### config.mk
export PLATFORM = asap7
export DESIGN_NAME = lrf_axis_frame_tx_flat
export DESIGN_NICKNAME = d
export VERILOG_FILES = /design/src/rtl/lrf_pkg.sv /design/src/rtl/lrf_axis_frame_tx_if.sv /design/src/rtl/lrf_sync_fifo.sv /design/src/rtl/lrf_axis_frame_tx.sv /design/src/flat_wrapper.sv
export SDC_FILE = /design/constraint.sdc
export NUM_CORES = 1
export LEC_CHECK = 0
export BUFFER_PORTS_ARGS = -buffer_cell BUFx2_ASAP7_75t_R
export CORE_ASPECT_RATIO = 1.25
export CORE_UTILIZATION = 50
export CORNER = TC
export CTS_BUF_LIST = BUFx8_ASAP7_75t_R
export CTS_CLUSTER_SIZE = 30
export DETAILED_ROUTE_END_ITERATION = 16
export PLACE_DENSITY = 0.71
export SYNTH_ARGS = -nofsm -noshare
export SYNTH_HDL_FRONTEND = slang
export SYNTH_SLANG_ARGS = --single-unit
export TNS_END_PERCENT = 1
### constraint.sdc
# times in ps, capacitances in fF
create_clock -name s_axis_aclk -period 740 [get_ports s_axis_aclk]
set_input_delay 111 -clock s_axis_aclk [delete_from_list [all_inputs] [get_ports s_axis_aclk]]
set_output_delay 111 -clock s_axis_aclk [all_outputs]
set_load 1 [all_outputs]
### src/rtl/lrf_pkg.sv
// Shared LRF definitions: frame geometry, word layout and TX FSM states.
package lrf_pkg;

    localparam int WORD_WIDTH      = 128;
    localparam int PIXEL_WIDTH     = 8;
    localparam int PIXELS_PER_WORD = WORD_WIDTH / PIXEL_WIDTH;
    localparam int IMAGE_DIM       = 512;
    localparam int WORDS_PER_FRAME = IMAGE_DIM * IMAGE_DIM / PIXELS_PER_WORD;
    localparam int WIDX_W          = $clog2(WORDS_PER_FRAME);

    typedef enum logic {
        TX_DROP = 1'b0,
        TX_PASS = 1'b1
    } tx_state_e;

    // Counter width that stays at least one bit when n is zero.
    function automatic int cnt_w(input int n);
        return (n > 0) ? $clog2(n + 1) : 1;
    endfunction

endpackage

### src/rtl/lrf_axis_frame_tx_if.sv
// AXI4-Stream beat bundle between the frame transmitter and its sink.
interface lrf_axis_frame_tx_if #(
    parameter int W = 128
);
    logic [W-1:0] tdata;
    logic         tvalid;
    logic         tready;
    logic         tlast;

    modport master (output tdata, output tvalid, output tlast, input tready);
    modport slave  (input tdata, input tvalid, input tlast, output tready);
endinterface

### src/rtl/lrf_sync_fifo.sv
// Synchronous FIFO with simultaneous push/pop and zeroed head while empty.
module lrf_sync_fifo #(
    parameter int WIDTH = 8,
    parameter int DEPTH = 4
) (
    input  logic                       clk_i,
    input  logic                       rst_i,
    input  logic                       push_i,
    input  logic [WIDTH-1:0]           data_i,
    input  logic                       pop_i,
    output logic [WIDTH-1:0]           data_o,
    output logic [$clog2(DEPTH+1)-1:0] count_o,
    output logic                       full_o,
    output logic                       empty_o
);
    localparam int AW = $clog2(DEPTH);
    localparam int CW = $clog2(DEPTH + 1);

    logic [WIDTH-1:0] mem_q [DEPTH];
    logic [AW-1:0]    wr_q, wr_d;
    logic [AW-1:0]    rd_q, rd_d;
    logic [CW-1:0]    cnt_q, cnt_d;
    logic             do_push;
    logic             do_pop;

    always_comb begin
        empty_o = (cnt_q == '0);
        full_o  = (cnt_q == CW'(DEPTH));
        do_pop  = pop_i & ~empty_o;
        // A pop frees the slot a same-cycle push lands in.
        do_push = push_i & (~full_o | do_pop);
        wr_d    = wr_q + AW'(do_push);
        rd_d    = rd_q + AW'(do_pop);
        cnt_d   = cnt_q + CW'(do_push) - CW'(do_pop);
        data_o  = empty_o ? '0 : mem_q[rd_q];
        count_o = cnt_q;
    end

    always_ff @(posedge clk_i) begin
        if (rst_i) begin
            wr_q  <= '0;
            rd_q  <= '0;
            cnt_q <= '0;
        end else begin
            wr_q  <= wr_d;
            rd_q  <= rd_d;
            cnt_q <= cnt_d;
        end
    end

    always_ff @(posedge clk_i) begin
        if (do_push) begin
            mem_q[wr_q] <= data_i;
        end
    end

endmodule

### src/rtl/lrf_axis_frame_tx.sv
// M_AXIS frame transmitter: drops warm-up words, buffers, tags tlast per frame.
module lrf_axis_frame_tx
    import lrf_pkg::*;
#(
    parameter int DROP_WORDS = 2,
    parameter int FIFO_DEPTH = 4
) (
    input  logic                  s_axis_aclk,
    input  logic                  s_axis_areset,
    input  logic                  in_valid,
    input  logic [WORD_WIDTH-1:0] in_data,
    output logic                  in_ready,
    lrf_axis_frame_tx_if.master   m_axis,
    output logic                  frame_done,
    output logic [15:0]           frame_cnt,
    output logic                  overflow
);
    localparam int DCW = cnt_w(DROP_WORDS);
    localparam int CW  = $clog2(FIFO_DEPTH + 1);

    localparam tx_state_e         RST_ST    = (DROP_WORDS == 0) ? TX_PASS : TX_DROP;
    localparam logic [WIDX_W-1:0] LAST_IDX  = WIDX_W'(WORDS_PER_FRAME - 1);
    localparam logic [DCW-1:0]    DROP_LAST = DCW'((DROP_WORDS > 0) ? DROP_WORDS - 1 : 0);
    localparam logic [CW-1:0]     RDY_MAX   = CW'(FIFO_DEPTH - 2);

    tx_state_e         state_q, state_d;
    logic [WIDX_W-1:0] word_idx_q, word_idx_d;
    logic [DCW-1:0]    drop_cnt_q, drop_cnt_d;
    logic              in_ready_q, in_ready_d;
    logic              done_q, done_d;
    logic [15:0]       frame_cnt_q, frame_cnt_d;
    logic              ovf_q, ovf_d;

    logic                  push, pop, full, empty, is_last;
    logic                  head_last;
    logic [WORD_WIDTH-1:0] head_data;
    logic [CW-1:0]         count, count_nx;

    lrf_sync_fifo #(
        .WIDTH (WORD_WIDTH + 1),
        .DEPTH (FIFO_DEPTH)
    ) u_fifo (
        .clk_i   (s_axis_aclk),
        .rst_i   (s_axis_areset),
        .push_i  (push),
        .data_i  ({is_last, in_data}),
        .pop_i   (pop),
        .data_o  ({head_last, head_data}),
        .count_o (count),
        .full_o  (full),
        .empty_o (empty)
    );

    always_comb begin
        state_d     = state_q;
        word_idx_d  = word_idx_q;
        drop_cnt_d  = drop_cnt_q;
        ovf_d       = ovf_q;
        push        = 1'b0;
        is_last     = (word_idx_q == LAST_IDX);
        pop         = ~empty & m_axis.tready;
        done_d      = pop & head_last;
        frame_cnt_d = frame_cnt_q + 16'(done_d);

        unique case (state_q)
            TX_DROP: begin
                if (in_valid) begin
                    if (drop_cnt_q == DROP_LAST) begin
                        drop_cnt_d = '0;
                        state_d    = TX_PASS;
                    end else begin
                        drop_cnt_d = drop_cnt_q + 1'b1;
                    end
                end
            end
            TX_PASS: begin
                if (in_valid) begin
                    if (~full | pop) begin
                        push = 1'b1;
                        if (is_last) begin
                            word_idx_d = '0;
                            state_d    = RST_ST;
                        end else begin
                            word_idx_d = word_idx_q + 1'b1;
                        end
                    end else begin
                        ovf_d = 1'b1;
                    end
                end
            end
            default: state_d = RST_ST;
        endcase

        // Keep one slot spare for the word emitted as in_ready falls.
        count_nx   = count + CW'(push) - CW'(pop);
        in_ready_d = (count_nx <= RDY_MAX);
    end

    always_ff @(posedge s_axis_aclk) begin
        if (s_axis_areset) begin
            state_q     <= RST_ST;
            word_idx_q  <= '0;
            drop_cnt_q  <= '0;
            in_ready_q  <= 1'b0;
            done_q      <= 1'b0;
            frame_cnt_q <= '0;
            ovf_q       <= 1'b0;
        end else begin
            state_q     <= state_d;
            word_idx_q  <= word_idx_d;
            drop_cnt_q  <= drop_cnt_d;
            in_ready_q  <= in_ready_d;
            done_q      <= done_d;
            frame_cnt_q <= frame_cnt_d;
            ovf_q       <= ovf_d;
        end
    end

    assign in_ready      = in_ready_q;
    assign frame_done    = done_q;
    assign frame_cnt     = frame_cnt_q;
    assign overflow      = ovf_q;
    assign m_axis.tvalid = ~empty;
    assign m_axis.tdata  = head_data;
    assign m_axis.tlast  = head_last;

endmodule

### src/flat_wrapper.sv
// flat-port wrapper written by rule: the top's interface ports become plain ports
module lrf_axis_frame_tx_flat import lrf_pkg::*;
#(
    parameter int DROP_WORDS = 2,
    parameter int FIFO_DEPTH = 4
)
  (s_axis_aclk, s_axis_areset, in_valid, in_data, in_ready, frame_done, frame_cnt, overflow, m_axis_tdata, m_axis_tvalid, m_axis_tlast, m_axis_tready);
  lrf_axis_frame_tx_if #(.W(WORD_WIDTH)) m_axis_i ();
  input  logic s_axis_aclk;
  input  logic s_axis_areset;
  input  logic in_valid;
  input  logic [WORD_WIDTH-1:0] in_data;
  output logic in_ready;
  output logic frame_done;
  output logic [15:0] frame_cnt;
  output logic overflow;
  output wire logic [$bits(m_axis_i.tdata)-1:0] m_axis_tdata;
  output wire logic [$bits(m_axis_i.tvalid)-1:0] m_axis_tvalid;
  output wire logic [$bits(m_axis_i.tlast)-1:0] m_axis_tlast;
  input wire logic [$bits(m_axis_i.tready)-1:0] m_axis_tready;
  assign m_axis_tdata = m_axis_i.tdata;
  assign m_axis_tvalid = m_axis_i.tvalid;
  assign m_axis_tlast = m_axis_i.tlast;
  assign m_axis_i.tready = m_axis_tready;
  lrf_axis_frame_tx #(.DROP_WORDS(DROP_WORDS), .FIFO_DEPTH(FIFO_DEPTH)) u_core (.s_axis_aclk(s_axis_aclk), .s_axis_areset(s_axis_areset), .in_valid(in_valid), .in_data(in_data), .in_ready(in_ready), .m_axis(m_axis_i), .frame_done(frame_done), .frame_cnt(frame_cnt), .overflow(overflow));
endmodule
; ---- Word level (Yosys, flattened, before mapping)
; Memory sizes are Yosys's and may differ from the RTL's. A register that Yosys moved wholly into a read port is not among the register bits.
; Cells that the tools add are included.
[classes]
add_sub_neg = 9
order_cmp = 1
eq_ne = 3
mux = 15
bitwise = 10
n_reduce_logical = 4
[ops]
columns = operator, n
row1 = 129-bit two-way mux, 1
row2 = 16-bit by 1-bit adder with 16-bit output, 1
row3 = "14-bit by 1-bit adder with 14-bit output, second input constant", 1
row4 = "14-bit == test, second input constant", 1
row5 = 14-bit two-way mux, 1
row6 = 1-bit two-way mux, 10
row7 = 3-bit by 1-bit adder with 3-bit output, 2
row8 = 3-bit AND reduction, 2
row9 = 3-bit by 1-bit subtractor with 3-bit output, 2
row10 = 2-bit by 1-bit adder with 2-bit output, 2
row11 = 1-bit bitwise AND, 4
row12 = 2-bit two-way mux, 2
row13 = 1-bit NOT, 4
row14 = "3-bit == test, second input constant", 1
row15 = "3-bit by 2-bit <= comparator with 1-bit output, second input constant", 1
row16 = 3-bit zero test, 1
row17 = "2-bit by 1-bit adder with 2-bit output, second input constant", 1
row18 = "2-bit by 1-bit == test with 1-bit output, second input constant", 1
row19 = 1-bit OR, 2
row20 = 1-bit one-hot mux with 2 select lines, 1
row21 = 2-bit AND reduction, 1
[totals]
ff_bits = 43
ramBits = 516
in_bits = 132
out_inout_bits = 149
elab_cells = 53
memories = 1
[memory_table]
columns = name, words, width, read_ports, rd_clocked_by_memory_dff, write_ports, line
row1 = u_core.u_fifo.mem_q, 4, 129, 1, 1, 1, lrf_sync_fifo.sv:19  ; logic [WIDTH-1:0] mem_q [DEPTH];

; ---- Depth between registers and ports, before layout
; Gate-level depths: netlist of the first run.
[logic_depth]
word_depth = 10
mapped_depth = 10

; ---- Modules after synthesis
; From an unflattened synthesis of the first run, not the netlist that was laid out.
[hier_totals]
cells_unflattened = 2929
hier_area_um2 = 378.409
[modules_own_cells]
columns = module, instances, cells_per_inst, area_each_um2, seq_area_each_um2
row1 = lrf_sync_fifo, 1, 2736, 353.142, 152.507
row2 = lrf_axis_frame_tx, 1, 193, 25.267, 10.498

; ---- Least setup slack after synthesis of the first run
; OpenSTA, ideal clock, no wires.
[synth_path]
path_kind = input port to flip-flop
from = input port m_axis_tready
to = register u_core.in_ready_q, in the netlist u_core.in_ready
setup_ps = 6.8
arrival_ps = 372.3
slack_ps = 361.0
stages = 9
path_buffers = 0
cell_sequence = NOR2x1 AOI211x1 XNOR2x2 NOR2x1 FAx1 XOR2x2 XNOR2x2 AND3x1 OA211x2
[synth_via]
elab_chain_len = 8
[synth_rtl]
columns = item, line
row1 = from (decl), flat_wrapper.sv:20  ; input wire logic [$bits(m_axis_i.tready)-1:0] m_axis_tready;
row2 = 1-bit bitwise AND *, lrf_axis_frame_tx.sv:61  ; pop = ~empty & m_axis.tready;
row3 = 1-bit OR, lrf_axis_frame_tx.sv:78  ; if (~full | pop) begin
row4 = 1-bit two-way mux, lrf_axis_frame_tx.sv:78
row5 = 1-bit two-way mux, lrf_axis_frame_tx.sv:77  ; if (in_valid) begin
row6 = 1-bit two-way mux, lrf_axis_frame_tx.sv:65  ; unique case (state_q)
row7 = 3-bit by 1-bit adder with 3-bit output, lrf_axis_frame_tx.sv:95  ; count_nx = count + CW'(push) - CW'(pop);
row8 = 3-bit by 1-bit subtractor with 3-bit output *, lrf_axis_frame_tx.sv:95
row9 = 3-bit by 2-bit <= comparator with 1-bit output *, lrf_axis_frame_tx.sv:96  ; in_ready_d = (count_nx <= RDY_MAX);
row10 = to (signal assigned), lrf_axis_frame_tx.sv:112  ; in_ready_q <= in_ready_d;
row11 = to (decl), lrf_axis_frame_tx.sv:29  ; logic in_ready_q, in_ready_d;
; Mark *: on every way between the ends. The rest lies on a longest branch, timed or not.
; A chain may end at the register's enable or synchronous reset.

==> metrics.md, run 1 <==
| Metric | Value |
|---|---|
| Status | `finished with violations` |
| Violated checks | `max-slew violations` |
| Share of cells above drive strength 1 | `0.2771` |
| Capturing point of the worst reg2reg path | `u_core.u_fifo.mem_q[2][65]$_DFFE_PP_` |
| Maximum VDD drop | `4630 µV` |
| Iter 0 DRT Violations | `649` |
| First-pass detailed-route iteration total | `4` |
| Leak Pwr | `349.7 nW` |
| Die area | `858.5 µm²` |
| Origin of the critical flop-to-flop path | `u_core.u_fifo.count_o[1]$_SDFF_PP0_` |
| # clock sinks | `559` |
| Hold path depth | `2` |
| Crit start category | `flip-flop` |
| WP data arrival | `490 ps` |
| Critical Path Fanout Max | `92` |
| Die width | `26.41 µm` |
| Cts hold-fix bufs | `0` |
| Clk Tree Root Cell | `BUFx8` |
| Worst reg2reg path depth | `6` |
| Final critical-path share of the clock period | `0.8121` |
| Largest area contributor in the netlist | `DFFHQNx1` |
| Required time of the critical path | `629 ps` |
| Via count | `23984` |
| Total grt overflow | `0` |
| Drt wl/cell | `2.138 µm` |
| Netlist cell types | `32` |
| Area of the mapped netlist | `372.3 µm²` |
| Synth top area cells | `DFFHQNx1 (44%), NOR2x1 (12%), AO21x1 (12%), OA211x2 (8.3%), NAND2x1 (6.4%)` |
| Yosys reg bits | `559` |
| Power Density | `8637 nW/µm²` |
| RSZ-0062 raised after global routing | `no` |
| Initial core utilization | `0.5055` |
| Max-slew violations | `40` |
| Syn Area/Cell | `0.1282 µm²` |
| Vias in the first global route | `22945` |
| Depth of the CTS H-tree | `2` |
| Async SR Flop Fraction | `0` |
| Filler cells | `3661` |
| R2R Setup Slk | `288 ps` |
| Min Clock Period, post-route | `600.9 ps` |
| Post-Route Skew | `9.922 ps` |
| I/O Buffers | `280` |
| Commonest non-fill, non-tap cell in the layout | `DFFHQNx1` |
| Worst-skew pair later-pin latency | `94 ps` |
| Ant diodes | `0` |
| HP Start | `in_data[8]` |
| Hold WC Path Type | `primary input to flip-flop` |
| Final HPWL DP | `4432 µm` |
| Final setup TNS | `0 ps` |
| CP startpoint | `u_core.u_fifo.rd_q[1]$_SDFF_PP0_` |
| Share of the synthesized area in the top cell type | `0.4378` |
| Post-synthesis cell count | `2904` |
| Post-Syn Nets | `3037` |
| Final core utilization | `0.5357` |
| Slew @ Worst Pin | `351.9 ps` |
| Clk slew on worst S/H paths | `17 ps` |
| Core area | `736.5 µm²` |
| I/O pins | `281` |
| Tot GR Track Use | `0.09698` |
| CTS tree | `done` |
| Most frequent cells in the layout | `DFFHQNx1 (557), NOR2x1 (523), AO21x1 (509)` |
| Post-CTS setup buffer count | `0` |
| First-pass GRT wire length | `11260 µm` |
| Worst Hold Endpoint | `u_core.u_fifo.mem_q[2][8]$_DFFE_PP_` |
| Nets | `3187` |
| CTS max path bufs | `3` |
| Vias per cell | `7.215` |
| Max Clock Freq | `1664 MHz` |
| Largest net degree at the start of global routing | `167` |
| Worst slew margin | `-0.09981` |
| Residual DRC | `0` |
| Synth warn | `1` |
| Post-synth top flop | `DFFHQNx1` |
| Final wirelength | `7107 µm` |
| Cell Rows | `112` |
| Setup CP Type | `flip-flop to primary output` |
| Max-Cap Viols | `0` |
| Final Hold Vio Count | `0` |
| TritonCTS buffer count | `61` |
| Sequential cell area fraction in the yosys report | `0.4378` |
| Post-cts resize count | `0` |
| RePlAce Congestion | `0.5504` |
| Layout area overhead | `5.972%` |
| Post-route ant nets | `0` |
| CP Capture Type | `primary output` |
| Die height | `32.51 µm` |
| Final setup violating endpoints | `0` |
## synthesized netlist by cell type (3+ instances only)
cell,instances
OR4x1,7
BUFx3,51
NAND2x1,274
AND3x1,20
INVx1,290
BUFx4f,15
BUFx2,125
XOR2x2,4
NOR2x1,523
AO21x1,509
DFFHQNx1,559
AOI21x1,7
OR5x1,4
BUFx12f,32
AO21x2,10
OA211x2,265
OA21x2,139
OAI21x1,8
XNOR2x2,10
AND5x1,3
AND2x2,15
OR3x1,15
AND4x1,3
OR2x2,5
BUFx6f,4
## logic make-up (layout without fill, tap and decap cells)
kind of cell | after synthesis | after routing | synth area share
adder cells (fa/ha/maj) | 1 | 1 | 0.0005482
XOR/XNOR | 14 | 14 | 0.006031
AO/OA/AOI/OAI | 941 | 941 | 0.2499
buffers and inverters | 517 | 713 | 0.09935
AND/OR/NAND/NOR | 872 | 872 | 0.2064
flip-flops | 559 | 559 | 0.4378
## critical path, cell delays in order, from the launching register on
cell,delay [ps]
DFFHQNx3,134
BUFx10,71
NAND2x1,38
OA211x2,32
OA21x2,24
BUFx2,20
## layout make-up
cell class              count  area [µm²]  share of cell area
clock buffers              79       13.82             0.03503
clock inverters            30       1.545            0.003917
inverters                 290       12.71             0.03222
multi-input cells        1828       172.3              0.4368
flip-flops and latches    559       163.1              0.4133
well taps                 224       6.532             0.01656
repair buffers            314       24.55             0.06223
## metal layers
metal,wire length (µm),share of wire,track usage
M2,2775,0.39,0.2230
M3,3414,0.48,0.1979
M4,654,0.092,0.02618
M5,262,0.037,0.02559
M6,0,0,0
M7,0,0,0
## registers in the layout, summed over array words and instances (netlist names)
signal	flops
u_core.drop_cnt_q	2
u_core.frame_cnt	16
u_core.frame_done	1
u_core.in_ready	1
u_core.overflow	1
u_core.state_q	1
u_core.u_fifo.count_o	3
u_core.u_fifo.mem_q	516
u_core.u_fifo.rd_q	2
u_core.u_fifo.wr_q	2
u_core.word_idx_q	14
## power by group
part	total [mW]	switching, mW	internal, mW
clock network	0.678	0.310	0.368
registers	1.39	0.162	1.23
logic	1.34	0.545	0.793
total	3.41	1.02	2.39
## through the flow
stage          cells  worst slack (ps)  hold slack [ps]  area (µm²)  total power [mW]
3_3_place_gp    3215             278.3            51.91       379.2             2.747
5_1_grt         3324             124.2            34.49       394.5             3.527
4_1_cts         3324             171.1            37.16       394.5             3.427
6_report        3324             139.1            42.21       394.5             3.408
3_5_place_dp    3215             267.7            53.58       379.2             2.762
2_1_floorplan   2904             361.0            50.15       372.3             2.450
## worst max path at each step
stage                                           end  slack [ps]  depth (start not counted)
5_1_grt                            m_axis_tdata[67]         124                          5
6_report                           m_axis_tdata[71]         139                          5
3_5_place_dp   u_core.u_fifo.mem_q[2][65]$_DFFE_PP_         268                          7
3_3_place_gp   u_core.u_fifo.mem_q[0][46]$_DFFE_PP_         278                          6
2_1_floorplan            u_core.in_ready$_SDFF_PP0_         361                          9
4_1_cts                             m_axis_tdata[8]         171                          5
No activity file was read; power rests on OpenSTA's default activity.
==> run 2: changes to the inputs <==
ABC_AREA = 1   (was unset)
clock period = 560 ps   (was 740 ps; I/O delays follow)
==> run 2 against run 1 <==
The flow now finishes without violations; flip-flop and latch count unchanged; core utilization is 0.23 points higher; non-clock buffer count up 12; synthesized cell count decreased by 7.3%; sequential share of layout area is 1.2 points higher; die area fell by 3.1%; combinational power increased by 15%; register-to-register slack got worse by 160 ps; critical path depth up 1; hold slack got worse by 24 ps; setup slack worse by 130 ps; largest power group unchanged.
==> metrics.md, run 2 <==
| Metric | Value |
|---|---|
| Required time of the critical path | `476 ps` |
| CP Capture Type | `primary output` |
| Final core utilization | `0.5380` |
| Synth top cells by count | `AO21x1 (1034), DFFHQNx1 (559), NOR2x1 (547)` |
| Flop pwr share | `0.411` |
| First-pass GRT wire length | `11640 µm` |
| Tot GR Track Use | `0.1055` |
| Crit start category | `flip-flop` |
| Final Hold Vio Count | `0` |
| Worst slew margin | `0.2750` |
| Most Crowded Layer GR | `M2` |
| Die width | `26.00 µm` |
| Hold WC Path Type | `primary input to flip-flop` |
| Finished layout cell area | `383.1 µm²` |
| Synth top area cells | `DFFHQNx1 (45%), AO21x1 (25%), NOR2x1 (13%), AOI21x1 (4.6%), BUFx12f (3.2%)` |
| CP delay by family, top | `buffers and inverters` |
| CTS tree | `done` |
| HP Start | `in_data[0]` |
| Most flops, register | `u_core.u_fifo.mem_q` |
| Netlist cell types | `30` |
| Drt wl/cell | `2.370 µm` |
| # clock sinks | `559` |
| Die height | `32.01 µm` |
| Area after DPL | `367.3 µm²` |
| RePlAce Congestion | `0.5670` |
| Global routing usage on M2 | `0.2376` |
| Post-synthesis cell count | `2693` |
| Depth of the CTS H-tree | `3` |
| Initial core utilization | `0.5057` |
| Share of cells above drive strength 1 | `0.1570` |
| Max Clock Freq | `1827 MHz` |
| Most frequent cells in the layout | `AO21x1 (1034), DFFHQNx1 (557), NOR2x1 (547)` |
| Filler cells | `3487` |
| Slew @ Worst Pin | `232.0 ps` |
| Internal Power | `2.864 mW` |
| CTS max path bufs | `3` |
| Die area | `832.3 µm²` |
| Residual DRC | `0` |
| Post-cts resize count | `0` |
| Vias per cell | `7.608` |
| Core area | `712.1 µm²` |
| Switching part of the total | `0.3137` |
| TritonCTS buffer count | `66` |
| Critical path cell sequence | `INVx4 > BUFx10 > AO21x1 > AO21x1 > AOI21x1 > BUFx2` |
| Final HPWL DP | `4726 µm` |
| Min Clock Period, post-route | `547.5 ps` |
| Post-CTS setup buffer count | `0` |
| Status | `completed` |
| Leak Pwr | `338.4 nW` |
| RSZ-0062 raised after global routing | `no` |
| Area of the mapped netlist | `360.1 µm²` |
| Post-Route Skew | `7.775 ps` |
| Clk Tree Root Cell | `BUFx8` |
| Nets | `3002` |
| Worst-skew pair later-pin latency | `91 ps` |
| Largest register FFs | `516` |
| Clk slew on worst S/H paths | `16 ps` |
| Worst Hold Endpoint | `u_core.u_fifo.mem_q[1][0]$_DFFE_PP_` |
| WP buf/inv | `3` |
| Hold path depth | `2` |
| Post-Syn Nets | `2826` |
| Final worst slack | `12.53 ps` |
| Final setup violating endpoints | `0` |
| GRT M4 Usage | `0.02880` |
| Clock power share | `0.220` |
| First-pass detailed-route iteration total | `4` |
| Count leader, synth | `AO21x1` |
| Power Density | `10890 nW/µm²` |
| Vias in the first global route | `22880` |
| Sequential cell area fraction in the yosys report | `0.4526` |
| Capturing point of the worst reg2reg path | `u_core.u_fifo.mem_q[3][50]$_DFFE_PP_` |
| Pre-CTS setup slack | `132.3 ps` |
| Synth warn | `1` |
| Cell mode on critical path | `AO21x1` |
| Critical path's slowest cell | `DFFHQNx3` |
| Crit path largest cell delay | `100 ps` |
| Worst reg2reg path depth | `7` |
| Critical Path Fanout Max | `66` |
| R2R Setup Slk | `131 ps` |
| Syn Area/Cell | `0.1337 µm²` |
| Via count | `23814` |
| Post-route ant nets | `0` |
| Maximum VDD drop | `3454 µV` |
| Cts hold-fix bufs | `0` |
| I/O pins | `281` |
| Commonest non-fill, non-tap cell in the layout | `AO21x1` |
| Yosys reg bits | `559` |
| GR Util M3 | `0.2200` |
| Iter 0 DRT Violations | `477` |
| Largest area contributor in the netlist | `DFFHQNx1` |
| Async SR Flop Fraction | `0` |
| Max-Cap Viols | `0` |
| Switch Pwr | `1.309 mW` |
| Final wirelength | `7418 µm` |
| Final setup TNS | `0 ps` |
| Share of the synthesized area in the top cell type | `0.4526` |
| Cell Rows | `110` |
| Final critical-path share of the clock period | `0.9776` |
| Ant diodes | `0` |
| Origin of the critical flop-to-flop path | `u_core.u_fifo.count_o[1]$_SDFF_PP0_` |
| Total grt overflow | `0` |
| Largest net degree at the start of global routing | `113` |
| Post-synth top flop | `DFFHQNx1` |
| I/O Buffers | `280` |
| Max-slew violations | `0` |
| WP data arrival | `463 ps` |
| Logic pwr share | `0.369` |
| Setup CP Type | `flip-flop to primary output` |
| Layout area overhead | `6.389%` |
-- run 2: cell families (layout without fill, tap and decap cells) --
logic type / count (synthesis) / count (layout) / synth area share
buffers and inverters: 275 / 492 / 0.07717
flip-flops: 559 / 559 / 0.4526
AND/OR/NAND/NOR: 652 / 652 / 0.1624
AO/OA/AOI/OAI: 1200 / 1200 / 0.3046
adder cells (fa/ha/maj): 1 / 1 / 0.0005668
XOR/XNOR: 6 / 6 / 0.002672
-- run 2: power by group through the flow --
stage	sequential, mW	clock, mW	combinational, mW
5_1_grt	1.73	0.966	1.62
6_report	1.72	0.918	1.54
3_5_place_dp	1.75	0	1.54
3_3_place_gp	1.75	0	1.53
2_1_floorplan	1.73	0	1.20
4_1_cts	1.72	0.927	1.55
-- run 2: worst max path at each step --
| stage | startpoint | to | slack, ps | depth (start not counted) |
|---|---|---|---|---|
| after floorplan | u_core.u_fifo.count_o[1]$_SDFF_PP0_ | m_axis_tdata[108] | 254 | 5 |
| after global placement | u_core.u_fifo.rd_q[0]$_SDFF_PP0_ | m_axis_tdata[82] | 131 | 6 |
| after detailed placement | u_core.u_fifo.rd_q[0]$_SDFF_PP0_ | m_axis_tdata[30] | 132 | 6 |
| after CTS | u_core.u_fifo.rd_q[0]$_SDFF_PP0_ | m_axis_tdata[30] | 32 | 6 |
| after global routing | u_core.u_fifo.rd_q[1]$_SDFF_PP0_ | m_axis_tdata[30] | 8 | 6 |
| final | u_core.u_fifo.rd_q[1]$_SDFF_PP0_ | m_axis_tdata[30] | 13 | 6 |
-- run 2: final cells by class --
cell class / count / area (µm²) / area share
Clock buffer: 82 / 14.35 / 0.03745
Clock inverter: 27 / 1.473 / 0.003844
Inverter: 57 / 2.610 / 0.006812
Multi-Input combinational cell: 1859 / 169.3 / 0.4420
Sequential cell: 559 / 163.1 / 0.4256
Tap cell: 220 / 6.415 / 0.01674
Timing Repair Buffer: 326 / 25.89 / 0.06759
-- run 2: layer usage --
metal  wire length, µm  vias to the layer above
M1                   -                     9450
M2                2805                    12917
M3                3662                     1215
M4                 712                      232
M5                 238                        0
M6                   0                        0
M7                   0                        -
-- run 2: metrics by stage --
stage / instances / hold WS (ps) / power [mW]
6_report: 3130 / 18.56 / 4.173
5_1_grt: 3130 / 12.17 / 4.313
4_1_cts: 3130 / 12.89 / 4.189
3_5_place_dp: 3021 / 53.01 / 3.293
3_3_place_gp: 3021 / 52.84 / 3.280
2_1_floorplan: 2693 / 51.18 / 2.929
==> run 3: changes to the inputs <==
CORE_UTILIZATION = 47   (was 50)
PLACE_DENSITY = 0.67   (was 0.71)
SYNTH_HIERARCHICAL = 1   (was unset)
SYNTH_MINIMUM_KEEP_SIZE = 0   (was unset)
==> run 3 against run 2 <==
Combinational power decreased by 60%; die area increased by 16%; synthesized cell count increased by 24%; critical path depth unchanged; largest power group unchanged; register-to-register slack got worse by 81 ps; highest routed layer unchanged; clock-buffer cell count increased by 2.
==> metrics.md, run 3 <==
| Metric | Value |
|---|---|
| TritonCTS buffer count | `68` |
| Cell Rows | `120` |
| Finished layout cell area | `434.5 µm²` |
| Max Clock Freq | `1844 MHz` |
| Max-Cap Viols | `0` |
| Flop pwr share | `0.494` |
| Sequential cell area fraction in the yosys report | `0.4099` |
| Commonest non-fill, non-tap cell in the layout | `INVx1` |
| Die width | `28.02 µm` |
| WP data arrival | `458 ps` |
| Most flops, register | `u_core/u_fifo/mem_q` |
| Initial core utilization | `0.4725` |
| Final Hold Vio Count | `0` |
| First-pass detailed-route iteration total | `4` |
| Clk Tree Root Cell | `BUFx8` |
| Nets | `3672` |
| WL M2 | `3228 µm` |
| Logic pwr share | `0.202` |
| Post-Syn Nets | `3472` |
| Ant diodes | `0` |
| RePlAce Congestion | `0.5466` |
| Clk slew on worst S/H paths | `16 ps` |
| Vias per cell | `6.680` |
| Top layer in use | `M5` |
| Post-synthesis cell count | `3339` |
| Post-route ant nets | `0` |
| Worst-skew pair later-pin latency | `91 ps` |
| Total length of routed M4 wires | `566 µm` |
| Drt wl/cell | `2.001 µm` |
| Final critical-path share of the clock period | `0.9686` |
| Pre-CTS setup slack | `82.66 ps` |
| Worst slew margin | `0.1044` |
| Largest net degree at the start of global routing | `101` |
| Share of cells above drive strength 1 | `0.1382` |
| Total power | `3.083 mW` |
| Area of the mapped netlist | `397.6 µm²` |
| Max-slew violations | `0` |
| I/O Buffers | `280` |
| Clock power share | `0.304` |
| Yosys reg bits | `559` |
| WHS | `27.00 ps` |
| Most frequent cells in the layout | `INVx1 (719), DFFHQNx1 (556), NAND2x1 (541)` |
| Vias in the first global route | `24775` |
| Crit start category | `flip-flop` |
| Layout Cells excl Fill | `3883` |
| Tot GR Track Use | `0.09661` |
| Core area | `841.6 µm²` |
| Largest area contributor in the netlist | `DFFHQNx1` |
| Count leader, synth | `INVx1` |
| Share of the synthesized area in the top cell type | `0.4099` |
| Leak Pwr | `415.8 nW` |
| RSZ-0062 raised after global routing | `no` |
| Netlist cell types | `32` |
| Synth top cells by count | `INVx1 (701), DFFHQNx1 (559), NAND2x1 (541)` |
| Iter 0 DRT Violations | `338` |
| Critical Path Fanout Max | `82` |
| First-pass GRT wire length | `12340 µm` |
| Syn Area/Cell | `0.1191 µm²` |
| Final setup violating endpoints | `0` |
| Hold WC Path Type | `primary input to flip-flop` |
| Depth of the CTS H-tree | `3` |
| Residual DRC | `0` |
| Switch Pwr | `0.8260 mW` |
| Via count | `25939` |
| I/O pins | `281` |
| Total grt overflow | `0` |
| Largest register FFs | `516` |
| Switching part of the total | `0.2679` |
| Required time of the critical path | `476 ps` |
| Die area | `967.1 µm²` |
| Die height | `34.52 µm` |
| Synth warn | `34` |
| Multi-input gate area | `186.1 µm²` |
| M3 WL | `3768 µm` |
| Status | `completed` |
| Post-synth top flop | `DFFHQNx1` |
| Synth top area cells | `DFFHQNx1 (41%), OAI21x1 (15%), NAND2x1 (12%), AO21x1 (12%), INVx1 (7.7%)` |
| Area after DPL | `417.8 µm²` |
| Maximum VDD drop | `2847 µV` |
| Layout area overhead | `9.280%` |
| Power Density | `7095 nW/µm²` |
| Final worst slack | `17.58 ps` |
| Setup CP Type | `flip-flop to primary output` |
| Slew @ Worst Pin | `286.6 ps` |
| Final HPWL DP | `4978 µm` |
| CTS max path bufs | `3` |
| # clock sinks | `559` |
| Async SR Flop Fraction | `0` |
| Placed Cells | `3769` |
| Filler cells | `4495` |
| Internal Power | `2.257 mW` |
| CTS tree | `done` |
| Min Clock Period, post-route | `542.4 ps` |
| CP Capture Type | `primary output` |
| Storage element area | `163.1 µm²` |
| Final wirelength | `7769 µm` |
| Post-Route Skew | `6.340 ps` |
[run 3: cell types whose count changed after synthesis, moves of 17 or more]
cell     before  now
NAND2x1      35  541
NOR2x1      547   30
AO21x1     1034  529
BUFx2       122  139
OAI21x1      15  526
INVx1        55  701
BUFx12f      44    0
[run 3: worst paths after layout]
check        cells after the start  slack, ps                           startpoint                                    to
max                              6         18  u_core/u_fifo/count_o[0]$_SDFF_PP0_                      m_axis_tdata[64]
min reg2reg                      1         54    u_core/word_idx_q[5]$_SDFFE_PP0P_     u_core/word_idx_q[5]$_SDFFE_PP0P_
max reg2reg                     10         50  u_core/u_fifo/count_o[0]$_SDFF_PP0_  u_core/u_fifo/mem_q[2][53]$_DFFE_PP_
min                              3         27                          in_data[78]  u_core/u_fifo/mem_q[2][78]$_DFFE_PP_
[run 3: power by group through the flow]
stage,sequential (mW),clock [mW],combinational (mW)
finish,1.52,0.939,0.621
global route,1.53,0.993,0.659
CTS,1.52,0.952,0.623
detailed placement,1.56,0,0.619
global placement,1.56,0,0.615
floorplan,1.55,0,0.553
[run 3: worst max-delay path, stage by stage (launching register included)]
cell      delay (ps)
DFFHQNx1          79
NAND3x1           48
INVx4             17
BUFx10            49
BUFx12f           58
AOI21x1           27
BUFx2             25
[run 3: final cells by class]
class                           count  area share
Multi-Input combinational cell   1857      0.4284
Sequential cell                   559      0.3753
Inverter                          706     0.07167
Timing Repair Buffer              347     0.06724
Clock buffer                       84     0.03382
Tap cell                          301     0.02020
Clock inverter                     29    0.003422
[run 3: layer usage]
metal,track usage,up-vias
M2,0.2283,13898
M3,0.1976,1025
M1,-,10789
M6,0,0
M4,0.02389,227
M5,0.02050,0
M7,0,-
[run 3: kinds of logic after synthesis]
group	Yosys count	share of synthesized area
AO/OA/AOI/OAI	1209	0.3158
XOR/XNOR	3	0.001247
adder cells (fa/ha/maj)	1	0.0005133
buffers and inverters	923	0.1220
flip-flops	559	0.4099
AND/OR/NAND/NOR	644	0.1506
[run 3: repair_timing]
action / CTS / global route
hold buffers: 0 / 0
setup buffers: 0 / 0
resized for setup: 4 / 10
gates cloned: 0 / 1
endpoints found under the setup margin: 43 / 50
pin swaps: 0 / 0
[run 3: per-stage QoR]
stage | util | setup TNS, ps
2_1_floorplan | - | 0
3_3_place_gp | 0.4964 | 0
3_5_place_dp | 0.4964 | 0
4_1_cts | 0.5157 | -44.63
5_1_grt | 0.5164 | 0
6_report | 0.5164 | 0
